File: config.mk
export PLATFORM = ihp-sg13g2
export DESIGN_NAME = inst_fetch_queue_flat
export DESIGN_NICKNAME = d
export VERILOG_FILES = /design/src/rtl/inst_fetch_queue_pkg.sv /design/src/rtl/inst_fetch_queue_if.sv /design/src/rtl/inst_fetch_queue_fifo.sv /design/src/rtl/inst_fetch_queue.sv /design/src/flat_wrapper.sv
export SDC_FILE = /design/constraint.sdc
export NUM_CORES = 1
export LEC_CHECK = 0
export ABC_CLOCK_PERIOD_IN_PS = 3900
export CORE_ASPECT_RATIO = 1.4
export CORE_MARGIN = 20
export CORE_UTILIZATION = 45
export CTS_BUF_LIST = sg13g2_buf_4 sg13g2_buf_8
export DETAILED_ROUTE_END_ITERATION = 7
export DONT_BUFFER_PORTS = 1
export PLACE_DENSITY_LB_ADDON = 0.08
export SYNTH_ARGS = -nofsm -noshare
export SYNTH_HDL_FRONTEND = slang
export SYNTH_SLANG_ARGS = --single-unit
export TNS_END_PERCENT = 20
File: constraint.sdc
create_clock -name clk -period 3.9 [get_ports clk]
set_input_delay 0.39 -clock clk [delete_from_list [all_inputs] [get_ports clk]]
set_output_delay 0.39 -clock clk [all_outputs]
set_load 0.005 [all_outputs]
File: src/rtl/inst_fetch_queue_pkg.sv
// Shared types and constants for the instruction fetch queue.
package inst_fetch_queue_pkg;

  localparam int XLEN_DEF = 64;
  localparam int ILEN_DEF = 32;

  // addi x0, x0, 0 -- presented on deq_inst when the queue is empty
  localparam logic [31:0] NOP_INST = 32'h0000_0013;

  typedef enum logic {
    RUN   = 1'b0,
    DRAIN = 1'b1
  } fetch_state_e;

  // Default-width entry; the top re-declares it at its own XLEN/ILEN.
  typedef struct packed {
    logic [XLEN_DEF-1:0] pc;
    logic [ILEN_DEF-1:0] inst;
  } fetch_entry_t;

endpackage

File: src/rtl/inst_fetch_queue_if.sv
// Memory-side, redirect and decode-side signals of the fetch queue.
interface inst_fetch_queue_if #(
  parameter int XLEN  = 64,
  parameter int ILEN  = 32,
  parameter int DEPTH = 4
);
  localparam int CW = $clog2(DEPTH) + 1;

  logic            if_request;
  logic [XLEN-1:0] if_addr;
  logic            if_stall;
  logic [ILEN-1:0] if_inst;
  logic            redirect_valid;
  logic [XLEN-1:0] redirect_pc;
  logic            deq_valid;
  logic            deq_ready;
  logic [XLEN-1:0] deq_pc;
  logic [ILEN-1:0] deq_inst;
  logic [CW-1:0]   count;

  modport master (
    output if_request, if_addr, deq_valid, deq_pc, deq_inst, count,
    input  if_stall, if_inst, redirect_valid, redirect_pc, deq_ready
  );

  modport slave (
    input  if_request, if_addr, deq_valid, deq_pc, deq_inst, count,
    output if_stall, if_inst, redirect_valid, redirect_pc, deq_ready
  );
endinterface

File: src/rtl/inst_fetch_queue_fifo.sv
// Circular buffer of fetch entries; no knowledge of fetch or redirect policy.
module inst_fetch_queue_fifo #(
  parameter int  DEPTH   = 4,
  parameter type entry_t = logic [7:0],
  localparam int PW      = $clog2(DEPTH),
  localparam int CW      = $clog2(DEPTH) + 1
) (
  input  logic          clk,
  input  logic          rst,
  input  logic          push_i,
  input  entry_t        wdata_i,
  input  logic          pop_i,
  input  logic          clear_i,
  output entry_t        head_o,
  output logic [CW-1:0] count_o
);
  entry_t        mem_q [DEPTH];
  logic [PW-1:0] wr_ptr_q, rd_ptr_q;
  logic [CW-1:0] count_q;
  logic          do_push, do_pop;

  assign do_push = push_i & (count_q < CW'(DEPTH));
  assign do_pop  = pop_i & (count_q != '0);
  assign head_o  = mem_q[rd_ptr_q];
  assign count_o = count_q;

  // Pointers and occupancy; clear wins over push/pop
  always_ff @(posedge clk or posedge rst) begin
    if (rst) begin
      wr_ptr_q <= '0;
      rd_ptr_q <= '0;
      count_q  <= '0;
    end else if (clear_i) begin
      wr_ptr_q <= '0;
      rd_ptr_q <= '0;
      count_q  <= '0;
    end else begin
      if (do_push) wr_ptr_q <= wr_ptr_q + PW'(1);
      if (do_pop)  rd_ptr_q <= rd_ptr_q + PW'(1);
      case ({do_push, do_pop})
        2'b10:   count_q <= count_q + CW'(1);
        2'b01:   count_q <= count_q - CW'(1);
        default: count_q <= count_q;
      endcase
    end
  end

  // Entry storage; contents are don't-care until counted as valid
  always_ff @(posedge clk) begin
    if (do_push && !clear_i) mem_q[wr_ptr_q] <= wdata_i;
  end
endmodule

File: src/rtl/inst_fetch_queue.sv
// Fetch PC owner and request driver feeding a small decode-side queue.
module inst_fetch_queue
  import inst_fetch_queue_pkg::*;
#(
  parameter int              XLEN     = 64,
  parameter int              ILEN     = 32,
  parameter int              DEPTH    = 4,
  parameter logic [XLEN-1:0] RESET_PC = '0
) (
  input logic                clk,
  input logic                rst,
  inst_fetch_queue_if.master bus
);
  localparam int CW = $clog2(DEPTH) + 1;

  typedef struct packed {
    logic [XLEN-1:0] pc;
    logic [ILEN-1:0] inst;
  } entry_t;

  fetch_state_e    state_q;
  logic [XLEN-1:0] fetch_pc_q, stale_addr_q, redir_pc;
  logic [CW-1:0]   cnt;
  entry_t          head, wdata;
  logic            req, in_flight, push, pop;

  // Request depends only on registered state, never on deq_ready. Once a
  // stalled request is up, occupancy can only fall, so it stays up.
  assign req       = ~rst & ((state_q == DRAIN) | (cnt < CW'(DEPTH)));
  assign in_flight = req & bus.if_stall;
  assign push      = (state_q == RUN) & req & ~bus.if_stall & ~bus.redirect_valid;
  assign pop       = bus.deq_valid & bus.deq_ready;
  assign redir_pc  = {bus.redirect_pc[XLEN-1:2], 2'b00};
  assign wdata     = '{pc: fetch_pc_q, inst: bus.if_inst};

  assign bus.if_request = req;
  assign bus.if_addr    = (state_q == DRAIN) ? stale_addr_q : fetch_pc_q;
  assign bus.deq_valid  = (cnt != '0);
  assign bus.deq_pc     = bus.deq_valid ? head.pc : '0;
  assign bus.deq_inst   = bus.deq_valid ? head.inst : ILEN'(NOP_INST);
  assign bus.count      = cnt;

  // Fetch FSM: advance PC on completion, redirect restarts, DRAIN waits out
  // the access that was in flight when the redirect arrived.
  always_ff @(posedge clk or posedge rst) begin
    if (rst) begin
      state_q      <= RUN;
      fetch_pc_q   <= RESET_PC;
      stale_addr_q <= '0;
    end else begin
      case (state_q)
        RUN: begin
          if (bus.redirect_valid) begin
            fetch_pc_q <= redir_pc;
            if (in_flight) begin
              stale_addr_q <= fetch_pc_q;
              state_q      <= DRAIN;
            end
          end else if (push) begin
            fetch_pc_q <= fetch_pc_q + XLEN'(4);
          end
        end
        DRAIN: begin
          if (bus.redirect_valid) fetch_pc_q <= redir_pc;
          if (!bus.if_stall)      state_q    <= RUN;
        end
        default: state_q <= RUN;
      endcase
    end
  end

  inst_fetch_queue_fifo #(
    .DEPTH  (DEPTH),
    .entry_t(entry_t)
  ) u_fifo (
    .clk    (clk),
    .rst    (rst),
    .push_i (push),
    .wdata_i(wdata),
    .pop_i  (pop),
    .clear_i(bus.redirect_valid),
    .head_o (head),
    .count_o(cnt)
  );
endmodule

File: src/flat_wrapper.sv
// flat-port wrapper written by rule: the top's interface ports become plain ports
module inst_fetch_queue_flat import inst_fetch_queue_pkg::*;
#(
  parameter int              XLEN     = 64,
  parameter int              ILEN     = 32,
  parameter int              DEPTH    = 4,
  parameter logic [XLEN-1:0] RESET_PC = '0
)
  (clk, rst, bus_if_request, bus_if_addr, bus_deq_valid, bus_deq_pc, bus_deq_inst, bus_count, bus_if_stall, bus_if_inst, bus_redirect_valid, bus_redirect_pc, bus_deq_ready);
  inst_fetch_queue_if #(.XLEN(XLEN), .ILEN(ILEN), .DEPTH(DEPTH)) bus_i ();
  input logic clk;
  input logic rst;
  output wire logic [$bits(bus_i.if_request)-1:0] bus_if_request;
  output wire logic [$bits(bus_i.if_addr)-1:0] bus_if_addr;
  output wire logic [$bits(bus_i.deq_valid)-1:0] bus_deq_valid;
  output wire logic [$bits(bus_i.deq_pc)-1:0] bus_deq_pc;
  output wire logic [$bits(bus_i.deq_inst)-1:0] bus_deq_inst;
  output wire logic [$bits(bus_i.count)-1:0] bus_count;
  input wire logic [$bits(bus_i.if_stall)-1:0] bus_if_stall;
  input wire logic [$bits(bus_i.if_inst)-1:0] bus_if_inst;
  input wire logic [$bits(bus_i.redirect_valid)-1:0] bus_redirect_valid;
  input wire logic [$bits(bus_i.redirect_pc)-1:0] bus_redirect_pc;
  input wire logic [$bits(bus_i.deq_ready)-1:0] bus_deq_ready;
  assign bus_if_request = bus_i.if_request;
  assign bus_if_addr = bus_i.if_addr;
  assign bus_deq_valid = bus_i.deq_valid;
  assign bus_deq_pc = bus_i.deq_pc;
  assign bus_deq_inst = bus_i.deq_inst;
  assign bus_count = bus_i.count;
  assign bus_i.if_stall = bus_if_stall;
  assign bus_i.if_inst = bus_if_inst;
  assign bus_i.redirect_valid = bus_redirect_valid;
  assign bus_i.redirect_pc = bus_redirect_pc;
  assign bus_i.deq_ready = bus_deq_ready;
  inst_fetch_queue #(.XLEN(XLEN), .ILEN(ILEN), .DEPTH(DEPTH), .RESET_PC(RESET_PC)) u_core (.clk(clk), .rst(rst), .bus(bus_i));
endmodule
File: ihp-sg13g2_excerpts/config.mk
# Excerpt of ihp-sg13g2/config.mk
# The design's config.mk overrides what is set with ?=.
export DONT_USE_CELLS += \
sg13g2_lgcp_1 \
sg13g2_sighold \
sg13g2_slgcp_1 \
sg13g2_dfrbp_2
export MIN_ROUTING_LAYER    ?= Metal2
export MAX_ROUTING_LAYER    ?= Metal5
File: ihp-sg13g2_excerpts/tech.lef
# Excerpt of ihp-sg13g2/lef/sg13g2_tech.lef
LAYER Metal2
  TYPE ROUTING ;
  DIRECTION VERTICAL ;
  PITCH 0.48 ;
  WIDTH 0.20 ;
END Metal2
LAYER Metal3
  TYPE ROUTING ;
  DIRECTION HORIZONTAL ;
  PITCH 0.42 ;
  WIDTH 0.20 ;
END Metal3
LAYER Metal4
  TYPE ROUTING ;
  DIRECTION VERTICAL ;
  PITCH 0.48 ;
  WIDTH 0.20 ;
END Metal4
LAYER Metal5
  TYPE ROUTING ;
  DIRECTION HORIZONTAL ;
  PITCH 0.42 ;
  WIDTH 0.20 ;
END Metal5
# Excerpt of ihp-sg13g2/lef/sg13g2_stdcell.lef
SITE CoreSite
  CLASS CORE ;
  SIZE 0.48 BY 3.78 ;
END CoreSite
File: ihp-sg13g2_excerpts/setRC.tcl
# Excerpt of ihp-sg13g2/setRC.tcl
# Resistance in kohm and capacitance in pF, per um of wire. Final timing uses extracted values instead.
set_layer_rc -layer Metal2 -resistance 2.53519E-03 -capacitance 1.69121E-04
set_layer_rc -layer Metal3 -resistance 1.54329E-03 -capacitance 1.82832E-04
set_layer_rc -layer Metal4 -resistance 6.31424E-04 -capacitance 1.66454E-04
set_layer_rc -layer Metal5 -resistance 6.84051E-04 -capacitance 8.57431E-05
set_wire_rc -signal -resistance 2.07259E-03 -capacitance 1.73072E-04
set_wire_rc -clock -resistance 2.48603E-03 -capacitance 1.44812E-04
File: ihp-sg13g2_excerpts/cells.lib
/* Excerpt of the cell library that the flow read, with its values unchanged. It holds, for a
   selection of cell families, the type with the most total area after synthesis of run 1. Some
   cells of the worst setup path after layout of run 1 are included. Some of that path's arcs have
   their delay table, with only the index points near the path's slews and loads. Of an arc's
   conditions, only those that set its delay on the path are kept. Other cells, attributes and
   tables are omitted. */
/* ihp-sg13g2/lib/sg13g2_stdcell_typ_1p20V_25C.lib */
library (sg13g2_stdcell_typ_1p20V_25C) {
  delay_model : table_lookup;
  capacitive_load_unit (1,pf);
  leakage_power_unit : "1pW";
  time_unit : "1ns";
  voltage_unit : "1V";
  input_threshold_pct_fall : 50;
  input_threshold_pct_rise : 50;
  nom_temperature : 25;
  nom_voltage : 1.2;
  output_threshold_pct_fall : 50;
  output_threshold_pct_rise : 50;
  slew_lower_threshold_pct_fall : 20;
  slew_lower_threshold_pct_rise : 20;
  slew_upper_threshold_pct_fall : 80;
  slew_upper_threshold_pct_rise : 80;
  operating_conditions (sg13g2_stdcell_typ_1p20V_25C) {
    process : 1;
    temperature : 25;
    voltage : 1.2;
  }
  lu_table_template (TIMING_DELAY_7x7ds1) {
    variable_1 : input_net_transition;
    variable_2 : total_output_net_capacitance;
  }
  cell (sg13g2_and2_1) {
    area : 9.072;
    cell_leakage_power : 137.61;
    pin (X) {
      direction : "output";
      function : "(A*B)";
    }
    pin (A) {
      direction : "input";
      capacitance : 0.00254256;
    }
    pin (B) {
      direction : "input";
      capacitance : 0.00253612;
    }
  }
  cell (sg13g2_buf_1) {
    area : 7.2576;
    cell_leakage_power : 110.317;
    pin (X) {
      direction : "output";
      function : "A";
      timing () {
        related_pin : "A";
        timing_sense : positive_unate;
        timing_type : combinational;
        cell_fall (TIMING_DELAY_7x7ds1) {
          index_1 ("0.174, 0.3294, 0.6408, 1.263");
          index_2 ("0.001, 0.0234, 0.039, 0.0648");
          values ( \
            "0.105421, 0.163464, 0.198522, 0.256115", \
            "0.132725, 0.194589, 0.229552, 0.287209", \
            "0.16867, 0.237272, 0.27227, 0.32979", \
            "0.212305, 0.292907, 0.329177, 0.387075" \
          );
        }
      }
    }
    pin (A) {
      direction : "input";
      capacitance : 0.00226339;
    }
  }
  cell (sg13g2_dfrbpq_1) {
    area : 48.9888;
    cell_leakage_power : 510.516;
    pin (Q) {
      direction : "output";
      function : "IQ";
      timing () {
        related_pin : "CLK";
        timing_sense : non_unate;
        timing_type : rising_edge;
        cell_rise (TIMING_DELAY_7x7ds1) {
          index_1 ("0.0186, 0.0966");
          index_2 ("0.039, 0.0648, 0.108");
          values ( \
            "0.264872, 0.336742, 0.456284", \
            "0.303134, 0.374646, 0.494267" \
          );
        }
      }
    }
    pin (CLK) {
      direction : "input";
      capacitance : 0.00276968;
    }
    pin (D) {
      direction : "input";
      capacitance : 0.00141962;
    }
    pin (RESET_B) {
      direction : "input";
      capacitance : 0.00508666;
    }
    ff (IQ,IQN) {
      clear : "RESET_B'";
      clocked_on : "CLK";
      next_state : "D";
    }
  }
  cell (sg13g2_mux2_1) {
    area : 18.144;
    cell_leakage_power : 246.339;
    pin (X) {
      direction : "output";
      function : "(!S*A0)+(S*A1)";
      timing () {
        related_pin : "S";
        timing_sense : negative_unate;
        timing_type : combinational;
        when : "(A0 * !A1)";
        cell_fall (TIMING_DELAY_7x7ds1) {
          index_1 ("0.0966, 0.174, 0.3294, 0.6408");
          index_2 ("0.001, 0.0234");
          values ( \
            "0.171992, 0.237997", \
            "0.193266, 0.259153", \
            "0.223782, 0.289763", \
            "0.268417, 0.334422" \
          );
        }
      }
    }
    pin (A0) {
      direction : "input";
      capacitance : 0.00278055;
    }
    pin (A1) {
      direction : "input";
      capacitance : 0.00288461;
    }
    pin (S) {
      direction : "input";
      capacitance : 0.00505031;
    }
  }
  cell (sg13g2_nand3_1) {
    area : 9.072;
    pin (Y) {
      direction : "output";
      function : "!(A*B*C)";
      timing () {
        related_pin : "A";
        timing_sense : negative_unate;
        timing_type : combinational;
        cell_fall (TIMING_DELAY_7x7ds1) {
          index_1 ("0.3294, 0.6408");
          index_2 ("0.039, 0.0648");
          values ( \
            "0.416124, 0.575859", \
            "0.527262, 0.708536" \
          );
        }
      }
    }
    pin (A) {
      direction : "input";
      capacitance : 0.00287977;
    }
    pin (B) {
      direction : "input";
      capacitance : 0.00300949;
    }
    pin (C) {
      direction : "input";
      capacitance : 0.00297917;
    }
  }
  cell (sg13g2_nor3_1) {
    area : 9.072;
    pin (Y) {
      direction : "output";
      function : "!(A+B+C)";
      timing () {
        related_pin : "C";
        timing_sense : negative_unate;
        timing_type : combinational;
        cell_rise (TIMING_DELAY_7x7ds1) {
          index_1 ("0.6408, 1.263, 2.5074");
          index_2 ("0.001, 0.0234, 0.039");
          values ( \
            "0.152682, 0.473243, 0.633798", \
            "0.200094, 0.611651, 0.809913", \
            "0.268871, 0.802406, 1.05985" \
          );
        }
      }
    }
    pin (A) {
      direction : "input";
      capacitance : 0.00301098;
    }
    pin (B) {
      direction : "input";
      capacitance : 0.00302226;
    }
    pin (C) {
      direction : "input";
      capacitance : 0.00289876;
    }
  }
  cell (sg13g2_o21ai_1) {
    area : 9.072;
    cell_leakage_power : 126.64;
    pin (Y) {
      direction : "output";
      function : "!((A1+A2)*B1)";
    }
    pin (A1) {
      direction : "input";
      capacitance : 0.00337155;
    }
    pin (A2) {
      direction : "input";
      capacitance : 0.0033406;
    }
    pin (B1) {
      direction : "input";
      capacitance : 0.00320963;
    }
  }
}
# Yosys cells after proc, flatten, opt, wreduce, memory -nomap -nowiden
# Memories as Yosys holds them, arrays and structs flattened.
# Index checks and enable logic that the tools add are counted.
[word_totals]
output_inout_bits = 165
mem_bits_ro = 0
ff_bits = 136
mem_count = 1
ramBits = 384
wordCells = 57
latchBits = 0
input_bits = 101
[op_classes]
order_cmp = 1
shifts = 0
bitwise_logic = 13
n_div = 0
eq_ne = 4
n_mul = 0
reduce_logical = 8
n_mux = 19
n_addsub = 5
[memory_table]
columns = ["name", "words", "word_bits", "rd", "rd_clocked_by_memory_dff", "wr", "line", "text"]
rows = [
  ["u_core.u_fifo.mem_q", 4, 96, 1, 0, 1, "inst_fetch_queue_fifo.sv:17", "entry_t mem_q [DEPTH];"],
]
[op_table]
columns = ["cell", "n"]
rows = [
  ["two-way mux 64 bit", 5],
  ["one-hot mux 64 bit (2 select lines)", 1],
  ["adder 64 x 3 -> 64 bit (second input constant)", 1],
  ["two-way mux 32 bit", 1],
  ["bitwise AND 1 bit", 8],
  ["two-way mux 2 bit", 4],
  ["one-hot mux 3 bit (2 select lines)", 1],
  ["nonzero test 3 bit", 2],
  ["two-way mux 1 bit", 5],
  ["adder 2 x 1 -> 2 bit (second input constant)", 2],
  ["inverter 1 bit", 4],
  ["nonzero test 2 bit", 2],
  ["adder 3 x 1 -> 3 bit (second input constant)", 1],
  ["< comparator 3 bit (second input constant)", 1],
  ["two-way mux 3 bit", 1],
  ["!= test 3 bit (second input constant)", 1],
  ["AND reduction 3 bit", 1],
  ["subtractor 3 x 1 -> 3 bit (second input constant)", 1],
  ["equality test 2 x 1 -> 1 bit (second input constant)", 1],
  ["equality test 2 bit (second input constant)", 1],
  ["!= test 2 bit (second input constant)", 1],
  ["one-hot mux 1 bit (2 select lines)", 1],
  ["AND reduction 2 bit", 1],
  ["logical AND 1 bit", 1],
  ["2 further kinds", 2],
]

# Longest topological paths before layout
# Gate-level depths: netlist of run 1.
[depth]
ltp_word = 10
depth_mapped = 11
mapped_depth_nobuf = 6

# Cells and area by module
# From an unflattened synthesis of run 1, not the netlist that was laid out.
[hier_totals]
hier_cells = 1859
area_unflattened_um2 = 46101.1
[by_module_without_submodules]
columns = ["module", "seq_area_each_um2", "instances", "cells_each", "area_per_inst_um2"]
rows = [
  ["inst_fetch_queue_fifo", 19154.6, 1, 981, 31911.6],
  ["inst_fetch_queue", 6123.6, 1, 878, 14189.5],
]

# Worst setup path before layout of run 1
# OpenSTA, ideal clock, no wires.
[synth_timing]
path_type = "input to register"
startpoint = "in rst"
endpoint = "reg u_core.fetch_pc_q[31]"
arrival_time_ns = 1.470
cell_stages = 8
path_buffers = 3
slack_ns = 2.302
setup_time_ns = 0.128
required_ns = 3.772
cell_sequence = "buf_2 > or4_1 > buf_8 > nor4_2 > buf_8 > nand4_1 > xor2_1 > o21ai_1"
[synth_via]
elab_chain_cells = 7
[synth_rtl]
columns = ["item", "line", "text"]
rows = [
  ["from (decl)", "flat_wrapper.sv:12", "input logic rst;"],
  ["inverter 1 bit", "inst_fetch_queue.sv:29", "assign req = ~rst & ((state_q == DRAIN) | (cnt < CW'(DEPTH)));"],
  ["bitwise AND 1 bit", "inst_fetch_queue.sv:29", ""],
  ["bitwise AND 1 bit (3 in a row)", "inst_fetch_queue.sv:31", "assign push = (state_q == RUN) & req & ~bus.if_stall & ~bus.redirect_valid;"],
  ["!= test 3 bit (no line)", "-", ""],
  ["AND reduction 2 bit (no line)", "-", ""],
  ["to (signal assigned)", "inst_fetch_queue.sv:54", "fetch_pc_q <= redir_pc;"],
  ["to (signal assigned)", "inst_fetch_queue.sv:60", "fetch_pc_q <= fetch_pc_q + XLEN'(4);"],
  ["to (signal assigned)", "inst_fetch_queue.sv:64", "if (bus.redirect_valid) fetch_pc_q <= redir_pc;"],
  ["to (decl)", "inst_fetch_queue.sv:22", "logic [XLEN-1:0] fetch_pc_q, stale_addr_q, redir_pc;"],
]
# No other way between the ends.
# A chain may end at the register's enable or synchronous reset.

# Worst setup path in the final report of run 1
[layout_timing]
startpoint = "reg u_core.fetch_pc_q[13]"
endpoint = "reg u_core.fetch_pc_q[51]"
[layout_via]
elab_chain_cells = 4
[layout_rtl]
columns = ["item", "line", "text"]
rows = [
  ["adder 64 x 3 -> 64 bit", "inst_fetch_queue.sv:60", ""],
  ["two-way mux 64 bit", "inst_fetch_queue.sv:59", "end else if (push) begin"],
  ["two-way mux 64 bit", "inst_fetch_queue.sv:53", "if (bus.redirect_valid) begin"],
  ["one-hot mux 64 bit (2 select lines)", "inst_fetch_queue.sv:51", "case (state_q)"],
]
# No other way between the ends. The select of a mux whose other input is x is not followed.

# Use of the excerpt's cells after synthesis of run 1
[synth_cells_by_type]
columns = ["lib_cell", "n", "area_um2"]
rows = [
  ["dfrbpq_1", 508, 24886.3],
  ["mux2_1", 457, 8291.8],
  ["and2_1", 102, 925.3],
  ["o21ai_1", 102, 925.3],
  ["buf_1", 125, 907.2],
  ["nand3_1", 43, 390.1],
  ["nor3_1", 17, 154.2],
  ["other types (30)", 551, 8245.9],
  ["all cells", 1905, 44726.2],
]

# Slew, load and delay along the final worst setup path of run 1
# Loads are pin plus wire capacitance. Wire resistance can move a delay away from a plain table lookup.
[layout_launch]
path_type = "register to register"
launch_clock_arrival_ns = 0.3440
[layout_path_arcs]
columns = ["lib_cell", "arc", "edge_in_out", "input_wire_delay_ns", "input_slew_ns", "fanout", "output_load_pF", "arc_delay_ns", "t_out_ns"]
rows = [
  ["dfrbpq_1", "CLK -> Q", "rise -> rise", 0.0000, 0.0325, 8, 0.0426, 0.2812, 0.6252],
  ["nand4_1", "D -> Y", "rise -> fall", 0.0011, 0.1777, 6, 0.0584, 0.5883, 1.2146],
  ["nor3_1", "C -> Y", "fall -> rise", 0.0038, 0.6493, 4, 0.0277, 0.5192, 1.7376],
  ["nand3_1", "A -> Y", "rise -> fall", 0.0004, 0.4560, 6, 0.0474, 0.5160, 2.2541],
  ["buf_1", "A -> X", "fall -> fall", 0.0004, 0.4532, 6, 0.0316, 0.2297, 2.4842],
  ["nor4_1", "A -> Y", "fall -> rise", 0.0001, 0.1079, 1, 0.0087, 0.2356, 2.7199],
  ["mux2_1", "S -> X", "rise -> fall", 0.0001, 0.2044, 1, 0.0020, 0.2023, 2.9223],
]
[layout_path_end]
arrival_time_ns = 2.9223
required_ns = 4.1371
slack_ns = 1.2148

==> metrics, run 1 <==
status=complete, but fails checks; failing checks=fanout limit; RSZ-0062 raised after global routing=false; pin count of the biggest net entering global routing=143; Tcrit/Tclk final=0.689; most common cell in the netlist=dfrbpq_1; Gate Count Post-Synth=1905; leakage power=3310 nW; # IOs=266; Synth cell types=37; via count=15.1k; hold path endpoint=u_core.fetch_pc_q[9]; share of the synthesized area in the top cell type=0.556; DRC=0; die width=306 um; Well-Tap Cells=0; H-tree Lvls=4; Synth top cells by count=dfrbpq_1, mux2_1, buf_1; clock slew at the register clock pins of the worst setup and hold paths=0.04 ns; FF-to-FF path depth=6; Post-Place Setup Slack=1.17 ns; die area=127000 um^2; flop2flop setup slack=1.21 ns; clock skew=0.00968 ns; global-route wire length before repair=135 mm; post-route core utilization=0.502; max cap viols=0; CTS tree=built; drt first pass iters=4; Yosys warnings=1; register area=24900 um^2; TritonCTS Sinks=508; setup violators final=0; post-route ant nets=0; Yosys reg bits=508; vias per cell=6.37; GP Congestion=0.536; WL Metal2=46.6 mm; CP endpoint kind=register; top post-synthesis cells by area=dfrbpq_1, mux2_1, mux4_1; Metal3 wire length=44.4 mm; FILL cells=5253; footprint of the multi-input gates=17700 um^2; Nets=2465; WL/cell=38.9 um; post-synth top area cell=dfrbpq_1; Max clock buf depth=3; Clock Latency Late Sink=0.35 ns; Post-Syn Area=44700 um^2; Die Ht=413 um; Total GRT Usage=0.0940; worst hold path depth=2; setup tns final=0 ns; max-slew violations=0; HP Start=bus_redirect_pc[9]; Synth Flop Type=dfrbpq_1; WL Metal4=985 um; hold buffers post-CTS=0; mean post-synth cell area=23.5 um^2; core area=97500 um^2; Worst Tran Pin Value=0.649 ns; clk root buf=buf_8; critical path startpoint category=register; total power=12.9 mW; initial antenna violation count=0; Peak Freq=372 MHz; worst vdd ir=5440 uV; CTS Buf Count=81; row cnt=97; Reg-to-Reg Start=u_core.fetch_pc_q[13]; WL final=91.9 mm; pwr dens=263 nW/um^2; # Post-CTS Setup Buffers=0; total grt overflow=0; max-fanout violation count=1; Critical Path Fanout Max=8; initial DRC count=541; area grow syn2layout=9.47%; post-CTS sizing=0; vias in the first global route=16.6k; Seq/Total Area, Yosys=0.556; fraction of layout cells with a size suffix above 1=0.0436; count of final hold-check violations=0; Ant. Diodes=0; min Tclk post-route=2.69 ns; hold crit path type=in2reg; Post-DP HPWL=70.3 mm; Slew Limit Headroom=0.741; Reg2Reg Capture Point=u_core.fetch_pc_q[51]; critical path type=reg2reg; Worst Path Required=4.14 ns; Worst EP arrival=2.92 ns; Initial Utilization=0.459; Final WS setup=1.21 ns; Port-buffer cells=0
how the worst max path moves through the flow:
stage,startpoint,endpoint,slack [ns],cells past startpoint
3_5_place_dp,bus_redirect_valid,u_core.u_fifo.mem_q[0][40],1.17,6
5_1_grt,bus_redirect_valid,u_core.u_fifo.mem_q[0][40],0.92,6
4_1_cts,u_core.u_fifo.count_o[2],bus_deq_pc[31],1.17,8
2_1_floorplan,rst,u_core.fetch_pc_q[10],0.94,2
6_report,u_core.fetch_pc_q[13],u_core.fetch_pc_q[51],1.21,6
3_3_place_gp,bus_redirect_valid,u_core.u_fifo.mem_q[0][40],1.29,6
worst max-delay path, cell delays in order, from the launching register on:
cell and delay (ns):
dfrbpq_1 0.28, nand4_1 0.59, nor3_1 0.52, nand3_1 0.52, buf_1 0.23, nor4_1 0.24, mux2_1 0.20
cell type report:
cell class,instances,share of cell area
Clock buffer,81,0.0390
Sequential cell,508,0.508
Tie cell,380,0.0563
Timing Repair Buffer,219,0.0330
Multi-Input combinational cell,1156,0.361
Clock inverter,1,0.000222
Inverter,18,0.00200
metrics by stage:
step,cell area [um^2],std cells,hold WS (ns)
after CTS,49000,2363,0.0852
final,49000,2363,0.137
after detailed placement,47000,2281,0.276
after global routing,49000,2363,0.0731
after floorplan,47500,2283,0.262
after global placement,47000,2281,0.272
placed cells by master, fill, tap and decap left out, types with 43 or more instances in the layout:
master    count
dfrbpq_1    508
mux2_1      457
tiehi       376
buf_1       207
nand2_1     122
o21ai_1     102
and2_1      102
mux4_1       94
buf_8        81
nand3_1      43
kinds of logic after synthesis:
kind of cell | Yosys count | share of synthesized area
buf+inv | 239 | 0.0479
xor+xnor | 33 | 0.0107
mux | 551 | 0.265
flops | 508 | 0.556
compound gates | 135 | 0.0292
simple gates | 437 | 0.0899
other cells | 2 | 0.000325
flip-flops by register name, indices dropped and copies added (netlist names):
signal,cells
u_core.fetch_pc_q,62
u_core.state_q,1
u_core.stale_addr_q,62
u_core.u_fifo.mem_q,376
u_core.u_fifo.wr_ptr_q,2
u_core.u_fifo.count_o,3
u_core.u_fifo.rd_ptr_q,2
layer usage:
| metal | GRT usage | part of all wire | up-vias |
|---|---|---|---|
| Metal5 | 0 | 0.000076 | - |
| Metal4 | 0 | 0.011 | 2 |
| Metal3 | 0.162 | 0.48 | 106 |
| Metal2 | 0.219 | 0.51 | 7117 |
| Metal1 | - | - | 7829 |
power breakdown:
part	total (mW)	internal (mW)	switching, mW
Combinational	1.45	0.850	0.595
Clock	2.87	1.53	1.34
Sequential	8.57	8.23	0.337
Total	12.9	10.6	2.27
Note: power is estimated with default switching activity, not from simulation.
==> run 2: changes to the inputs <==
--- a/config.mk
+++ b/config.mk
@@ -5,7 +5,8 @@
 export SDC_FILE = /design/constraint.sdc
 export NUM_CORES = 1
 export LEC_CHECK = 0
-export ABC_CLOCK_PERIOD_IN_PS = 3900
+export ABC_AREA = 1
+export ABC_CLOCK_PERIOD_IN_PS = 2800
 export CORE_ASPECT_RATIO = 1.4
 export CORE_MARGIN = 20
 export CORE_UTILIZATION = 45
==> constraint.sdc (replaced) <==
create_clock -name clk -period 2.8 [get_ports clk]
set_input_delay 0.28 -clock clk [delete_from_list [all_inputs] [get_ports clk]]
set_output_delay 0.28 -clock clk [all_outputs]
set_load 0.005 [all_outputs]
==> run 2 against run 1 <==
The flow still finishes with violations (fanout limit). Clock-buffer cell count unchanged. Critical path type unchanged. Die area rose by 0.91%. Largest power group unchanged. Synthesized cell count rose by 55%. Worst setup slack lost 0.92 ns.
==> metrics, run 2 <==
initial DRC count=925 (+71%); Yosys reg bits=508 (unchanged); Switching Share=0.245 (+0.0685); Switch Pwr=5.23 mW (+130%); Pint=16.1 mW (+52%); clock share of power=0.185 (-0.038); Post-Syn Area=45200 um^2 (+1.0%); setup tns final=0 ns (unchanged); CTS Buf Count=81 (unchanged); Initial Utilization=0.456 (-0.00247); clk root buf=buf_8; total grt overflow=0 (unchanged); hold crit path type=in2reg; WL final=101 mm (+10%); busiest grt layer=Metal2; Synth cell types=28 (-24%); Hold WS=0.00364 ns (-0.133 ns); DRC=0 (unchanged); worst vdd ir=11000 uV (+100%); pin count of the biggest net entering global routing=56 (-61%); Most flops, register=u_core.u_fifo.mem_q; Bufs and invs on worst path=7 (+6); combinational power share=0.201 (+0.089); TritonCTS Sinks=508 (unchanged); mean post-synth cell area=15.3 um^2 (-35%); Seq/Total Area, Yosys=0.551 (-0.00568); die width=308 um (+0.45%); pwr dens=420 nW/um^2 (+60%); Nets=3653 (+48%); most common cell in the netlist=o21ai_1; post-synth top area cell=dfrbpq_1; Placed Cells=3460 (+52%); WL/cell=28.5 um (-27%); commonest cells after routing, fill and taps aside=o21ai_1, nand2_1, dfrbpq_1; min Tclk post-route=2.51 ns (-0.178 ns); WL Metal2=51.8 mm (+11%); GP Congestion=0.549 (+2.5%); max-fanout violation count=1 (unchanged); most common cell after layout, fill and taps aside=o21ai_1; H-tree Lvls=4 (unchanged); WL Metal4=1.72 mm (+75%); cell seen most often among critical-path stages=inv_1; Regs by FF count=u_core.u_fifo.mem_q (376), u_core.fetch_pc_q (62), u_core.stale_addr_q (62); Post-DP HPWL=79.1 mm (+13%); Metal3 wire length=47.7 mm (+7.5%); Max clock buf depth=3 (unchanged); clock skew=0.00756 ns (-0.00212 ns); Metal3 Use GR=0.172 (+0.0102); GR Util Metal4=0.000331 (+0.000331); Gate Count Post-Synth=2960 (+55%); grt Metal2 use=0.240 (+0.0217); setup violators final=0 (unchanged); failing checks=fanout limit; Worst Tran Pin Value=0.581 ns (-0.0681 ns); area grow syn2layout=12.6%; Die Ht=415 um (+0.46%); FILL cells=5906 (+12%); Max stage delay on crit path=0.48 ns (-0.11 ns); post-route ant nets=0 (unchanged); initial antenna violation count=0 (unchanged); die area=128000 um^2 (+0.91%); worst-path cell chain=inv_1, a21oi_1, inv_1, nor2_1, inv_1, nor2_1, buf_2, nand3_1, buf_4, buf_1, buf_1, o21ai_1; core area=99000 um^2 (+1.6%); Worst Path Required=3.02 ns (-1.12 ns); post-route core utilization=0.514 (+0.0117); Slew Limit Headroom=0.768 (+0.0272); critical path startpoint category=register; Well-Tap Cells=0 (unchanged); Critical Path Fanout Max=8 (unchanged); Peak Freq=399 MHz (+7.1%); vias in the first global route=21.0k (+27%); Ant. Diodes=0 (unchanged); share of the synthesized area in the top cell type=0.551 (-0.00568); Largest delay share family, worst path=buffers and inverters; row cnt=98 (+1.0%); Synth top cells by count=o21ai_1, nand2_1, dfrbpq_1; vias per cell=5.91 (-7.2%); max cap viols=0 (unchanged); clock slew at the register clock pins of the worst setup and hold paths=0.03 ns (about the same); CTS tree=built; Total GRT Usage=0.102 (+0.00780); Yosys warnings=1 (unchanged); part of the power in registers=0.614 (-0.051); Tcrit/Tclk final=0.896 (+0.207); critical path type=reg2reg; Port-buffer cells=0 (unchanged); count of final hold-check violations=0 (unchanged); Synth Flop Type=dfrbpq_1; global-route wire length before repair=151 mm (+12%); status=complete, but fails checks; # IOs=266 (unchanged); via count=21.0k (+39%); Clock Latency Late Sink=0.36 ns (about the same); RSZ-0062 raised after global routing=false; Slowest-stage cell, CP=nand3_1; drt first pass iters=4 (unchanged); fraction of layout cells with a size suffix above 1=0.0363 (-0.00726); Finished Layout Cells=3551 (+50%); top post-synthesis cells by area=dfrbpq_1, o21ai_1, nand2_1; Worst EP arrival=2.73 ns (-0.19 ns); CP endpoint kind=register; max-slew violations=0 (unchanged); Largest register FFs=376 (unchanged); leakage power=3180 nW (-4.0%)
[run 2: cell count changes after synthesis, moves of 29 or more]
cell / before / now
o21ai_1: 102 / 690
mux2_1: 457 / 0
nand2_1: 122 / 579
a21oi_1: 7 / 241
inv_1: 18 / 221
nand2b_1: 7 / 190
buf_1: 125 / 242
and2_1: 102 / 3
mux4_1: 94 / 0
nand3_1: 43 / 117
buf_2: 66 / 3
a21o_1: 4 / 33
nand4_1: 37 / 8
[run 2: final cells by class]
cell class / count / area [um^2] / area share
clock buffers: 81 / 1910 / 0.0375
multi-input cells: 1977 / 17200 / 0.338
flip-flops and latches: 508 / 24900 / 0.489
clock inverters: 1 / 10.9 / 0.000214
repair buffers: 379 / 2880 / 0.0566
tie cells: 380 / 2760 / 0.0542
inverters: 225 / 1230 / 0.0242
[run 2: per-stage QoR]
step	instance area (um^2)	setup WS, ns	power [mW]
floorplan	47900	0.0564	16.0
global placement	48900	0.0615	17.4
detailed placement	48900	-0.00772	17.5
CTS	50800	0.147	21.5
global route	50900	0.0172	22.5
finish	50900	0.292	21.4
[run 2: worst paths after layout]
path | cells past startpoint | to | slack [ns] | from
worst max register to register | 12 | u_core.u_fifo.mem_q[1][27] | 0.29 | u_core.state_q
worst max-delay path | 12 | u_core.u_fifo.mem_q[1][27] | 0.29 | u_core.state_q
max in group asynchronous | 5 | u_core.stale_addr_q[45] | 1.66 | rst
worst min-delay path | 1 | u_core.u_fifo.rd_ptr_q[1] | 0.004 | bus_redirect_valid
worst min register to register | 2 | u_core.u_fifo.mem_q[1][95] | 0.29 | u_core.u_fifo.mem_q[1][95]
min in group asynchronous | 1 | u_core.fetch_pc_q[56] | 0.22 | rst
[run 2: cells by family after synthesis]
group / after synthesis / share of synthesized area
other cells: 2 / 0.000321
simple gates: 976 / 0.174
flops: 508 / 0.551
buf+inv: 473 / 0.0679
compound gates: 973 / 0.198
xor+xnor: 28 / 0.00899
[run 2: power by group through the flow]
stage / Clock, mW / Sequential (mW) / Combinational, mW
floorplan: 0 / 13.0 / 3.01
global placement: 0 / 13.2 / 4.25
detailed placement: 0 / 13.2 / 4.32
CTS: 4.03 / 13.1 / 4.35
global route: 4.29 / 13.3 / 4.90
finish: 3.96 / 13.1 / 4.29
[run 2: metal layers]
| metal | share of wire | vias up |
|---|---|---|
| Metal5 | 0.00017 | - |
| Metal4 | 0.017 | 5 |
| Metal3 | 0.47 | 283 |
| Metal2 | 0.51 | 9719 |
| Metal1 | - | 11000 |
[run 2: timing repair]
action / in CTS / in global routing
pin swaps: 1 / 1
endpoints found under the hold margin: 1 / 3
hold buffers: 1 / 4
setup endpoints to repair: 1 / 11
gates resized for setup: 0 / 2
setup buffers: 2 / 2
==> run 3: changes to the inputs <==
--- a/config.mk
+++ b/config.mk
@@ -9,12 +9,13 @@
 export ABC_CLOCK_PERIOD_IN_PS = 2800
 export CORE_ASPECT_RATIO = 1.4
 export CORE_MARGIN = 20
-export CORE_UTILIZATION = 45
+export CORE_UTILIZATION = 40
 export CTS_BUF_LIST = sg13g2_buf_4 sg13g2_buf_8
 export DETAILED_ROUTE_END_ITERATION = 7
 export DONT_BUFFER_PORTS = 1
 export PLACE_DENSITY_LB_ADDON = 0.08
 export SYNTH_ARGS = -nofsm -noshare
 export SYNTH_HDL_FRONTEND = slang
+export SYNTH_HIERARCHICAL = 1
 export SYNTH_SLANG_ARGS = --single-unit
 export TNS_END_PERCENT = 20
==> constraint.sdc (replaced) <==
create_clock -name clk -period 2.8 [get_ports clk]
set_input_delay 0.28 -clock clk [delete_from_list [all_inputs] [get_ports clk]]
set_output_delay 0.28 -clock clk [all_outputs]
set_load 0.1 [all_outputs]
==> run 3 against run 2 <==
The run still ends with fanout limit unresolved. Synthesized area grew 3.0%. Clock power grew 15%. Via count grew 3.4%. Worst setup slack lost 0.093 ns. Synthesized cell count grew 0.41%. Non-clock buffer count grew 152. Wire length is essentially flat.
==> metrics, run 3 <==
via count=21.7k (+3.4%); fraction of layout cells with a size suffix above 1=0.0653 (+0.0290); top post-synthesis cells by area=dfrbpq_1, nand2_1, o21ai_1; critical path startpoint category=register; vias in the first global route=22.3k (+5.9%); area grow syn2layout=15.8%; initial antenna violation count=0 (unchanged); GP Congestion=0.539 (-1.9%); Worst Tran Pin Value=0.653 ns (+0.0715 ns); min Tclk post-route=2.60 ns (+0.0929 ns); count of final hold-check violations=0 (unchanged); Seq/Total Area, Yosys=0.543 (-0.00753); TritonCTS Sinks=516 (+1.6%); initial DRC count=1058 (+14%); Critical Path Fanout Max=6 (-2); H-tree Lvls=4 (unchanged); setup tns final=0 ns (unchanged); # IOs=266 (unchanged); Slew Limit Headroom=0.740 (-0.0285); Placed Area=51400 um^2 (+5.1%); worst vdd ir=10900 uV (-1.1%); register area=25300 um^2 (+1.6%); Gate Count Post-Synth=2972 (+0.41%); die width=328 um (+6.6%); failing checks=fanout limit; pin count of the biggest net entering global routing=17 (-70%); Metal3 Use GR=0.156 (-0.0168); Total GRT Usage=0.0898 (-0.0119); die area=146000 um^2 (+14%); Synth Flop Type=dfrbpq_1; grt Metal2 use=0.208 (-0.0324); Well-Tap Cells=0 (unchanged); Bufs and invs on worst path=1 (-6); post-route ant nets=0 (unchanged); max cap viols=0 (unchanged); Initial Utilization=0.403 (-0.0530); post-synth top area cell=dfrbpq_1; GR Util Metal4=0.000525 (+0.000193); worst setup path startpoint=u_core/fetch_pc_q[3]; Reg-to-Reg Start=u_core/fetch_pc_q[3]; WL final=101 mm (about the same); Post-DP HPWL=79.2 mm (about the same); clock skew=0.0125 ns (+0.00496 ns); Yosys reg bits=516 (+1.6%); WL/cell=26.9 um (-5.7%); Worst Path Required=3.03 ns (about the same); global-route wire length before repair=155 mm (+2.2%); CP endpoint kind=register; Largest register FFs=384 (+2.1%); Most flops, register=u_core/u_fifo/mem_q; most common cell after layout, fill and taps aside=nand2_1; Regs by FF count=u_core/u_fifo/mem_q (384), u_core/fetch_pc_q (62), u_core/stale_addr_q (62); vias per cell=5.77 (-2.4%); Nets=3851 (+5.4%); Max stage delay on crit path=0.26 ns (-0.22 ns); total grt overflow=0 (unchanged); status=complete, but fails checks; Worst EP arrival=2.83 ns (+0.10 ns); leakage power=4070 nW (+28%); DRC=0 (unchanged); clock slew at the register clock pins of the worst setup and hold paths=0.03 ns (about the same); Synth top cells by count=nand2_1, o21ai_1, dfrbpq_1; Yosys warnings=5 (+4); clk root buf=buf_8; FILL cells=7027 (+19%); Max clock buf depth=3 (unchanged); FF-to-FF path depth=16 (+4); max-slew violations=0 (unchanged); commonest cells after routing, fill and taps aside=nand2_1, o21ai_1, dfrbpq_1; post-CTS sizing=0 (unchanged); CTS Buf Count=82 (+1.2%); Largest delay share family, worst path=simple AND/OR/NAND/NOR gates; Reg2Reg Capture Point=u_core/fetch_pc_q[37]; drt first pass iters=5 (+1); Peak Freq=385 MHz (-3.6%); Slowest-stage cell, CP=nor3_2; mean post-synth cell area=15.7 um^2 (+2.6%); setup violators final=0 (unchanged); Clock Latency Late Sink=0.37 ns (about the same); Synth cell types=31 (+11%); footprint of the multi-input gates=17300 um^2 (+0.75%); RSZ-0062 raised after global routing=true; Die Ht=444 um (+6.9%); Ant. Diodes=0 (unchanged); flop2flop setup slack=0.20 ns (-0.09 ns); Post-Place Setup Slack=0.123 ns (+0.131 ns); CTS tree=built; most common cell in the netlist=nand2_1; share of the synthesized area in the top cell type=0.543 (-0.00753); Finished Cell Area=53900 um^2 (+5.9%); critical path depth in cells=16 (+4); Port-buffer cells=0 (unchanged); Final WS setup=0.199 ns (-0.0929 ns); worst-path cell chain=nand2_2, nor3_2, nand4_1, nor3_2, nand4_1, nor3_2, nand4_1, nor3_2, buf_1, nand3_1, nor2_1, nand2_1, nand2_1, nand2_1, a21o_1, o21ai_1; row cnt=106 (+8.2%); critical path type=reg2reg; busiest grt layer=Metal2; max-fanout violation count=1 (unchanged); hold crit path type=in2reg; Post-Syn Area=46500 um^2 (+3.0%); pwr dens=477 nW/um^2 (+14%); Tcrit/Tclk final=0.929 (+0.0332); Worst Setup EP=u_core/fetch_pc_q[37]; worst hold path depth=2 (+1); cell seen most often among critical-path stages=nor3_2; core area=115000 um^2 (+17%)
[run 3: changes by cell type after synthesis, sizes merged, moves of 8 or more]
cell    before  now
a21o        33   15
a22oi        9  115
buf        248  223
dfrbpq     508  516
inv        225  207
nand2      584  805
nand2b     190   14
nand3      117   34
nor2        32   40
nor2b        5   97
nor3        29   20
o21ai      690  600
xnor2       28   19
[run 3: what timing repair did]
action / CTS / global route
endpoints found under the hold margin: 10 / 4
endpoints found under the setup margin: 0 / 15
hold buffers: 9 / 4
setup buffers: 0 / 1
[run 3: where the power goes]
part	total, mW	internal (mW)	switching (mW)
clock network	4.55	2.57	1.97
registers	12.4	11.9	0.533
logic	8.73	2.41	6.32
total	25.7	16.9	8.83
[run 3: per-layer routing]
metal	share of wire	vias up	routed length [um]
Metal1	-	11500	-
Metal2	0.50	9919	51100
Metal3	0.48	320	48300
Metal4	0.018	0	1860
Metal5	0	-	0
[run 3: stage by stage]
step	hold slack, ns	utilization	instances	total power, mW
after floorplan	0.267	-	3358	18.7
after global placement	0.278	0.445	3652	21.3
after detailed placement	0.281	0.445	3652	21.4
after CTS	0.00295	0.466	3760	25.9
after global routing	0.0104	0.467	3765	26.8
final	0.0725	0.467	3765	25.7
[run 3: cell type report]
cell class | count | share of cell area
clock inverter | 1 | 0.000101
clock buffer | 98 | 0.0429
timing repair buffer | 531 | 0.0926
inverter | 207 | 0.0215
multi-input combinational | 2024 | 0.322
sequential | 516 | 0.469
tie | 388 | 0.0522
[run 3: how the worst min path moves through the flow]
stage / startpoint / to / slack, ns
floorplan: u_core/u_fifo/mem_q[3][10] / u_core/u_fifo/mem_q[3][10] / 0.27
global placement: u_core/u_fifo/mem_q[0][85] / u_core/u_fifo/mem_q[0][85] / 0.28
finish: bus_redirect_pc[13] / u_core/fetch_pc_q[13] / 0.07
detailed placement: u_core/stale_addr_q[24] / u_core/stale_addr_q[24] / 0.28
global route: bus_redirect_pc[32] / u_core/fetch_pc_q[32] / 0.01
CTS: bus_redirect_pc[19] / u_core/fetch_pc_q[19] / 0.003
[run 3: cell families after synthesis]
group | synth area share
AND/OR/NAND/NOR | 0.173
XOR/XNOR | 0.00593
flip-flops | 0.543
buffers and inverters | 0.0838
other | 0.000312
AO/OA/AOI/OAI | 0.194
[run 3: worst reg2reg max path, delay by kind of cell (launching register included)]
kind / cells / stage delay, ns
DFF: 1 / 0.21
AOI/OAI and AO/OA: 2 / 0.15
and+or+nand+nor: 13 / 1.91
buffers and inverters: 1 / 0.21
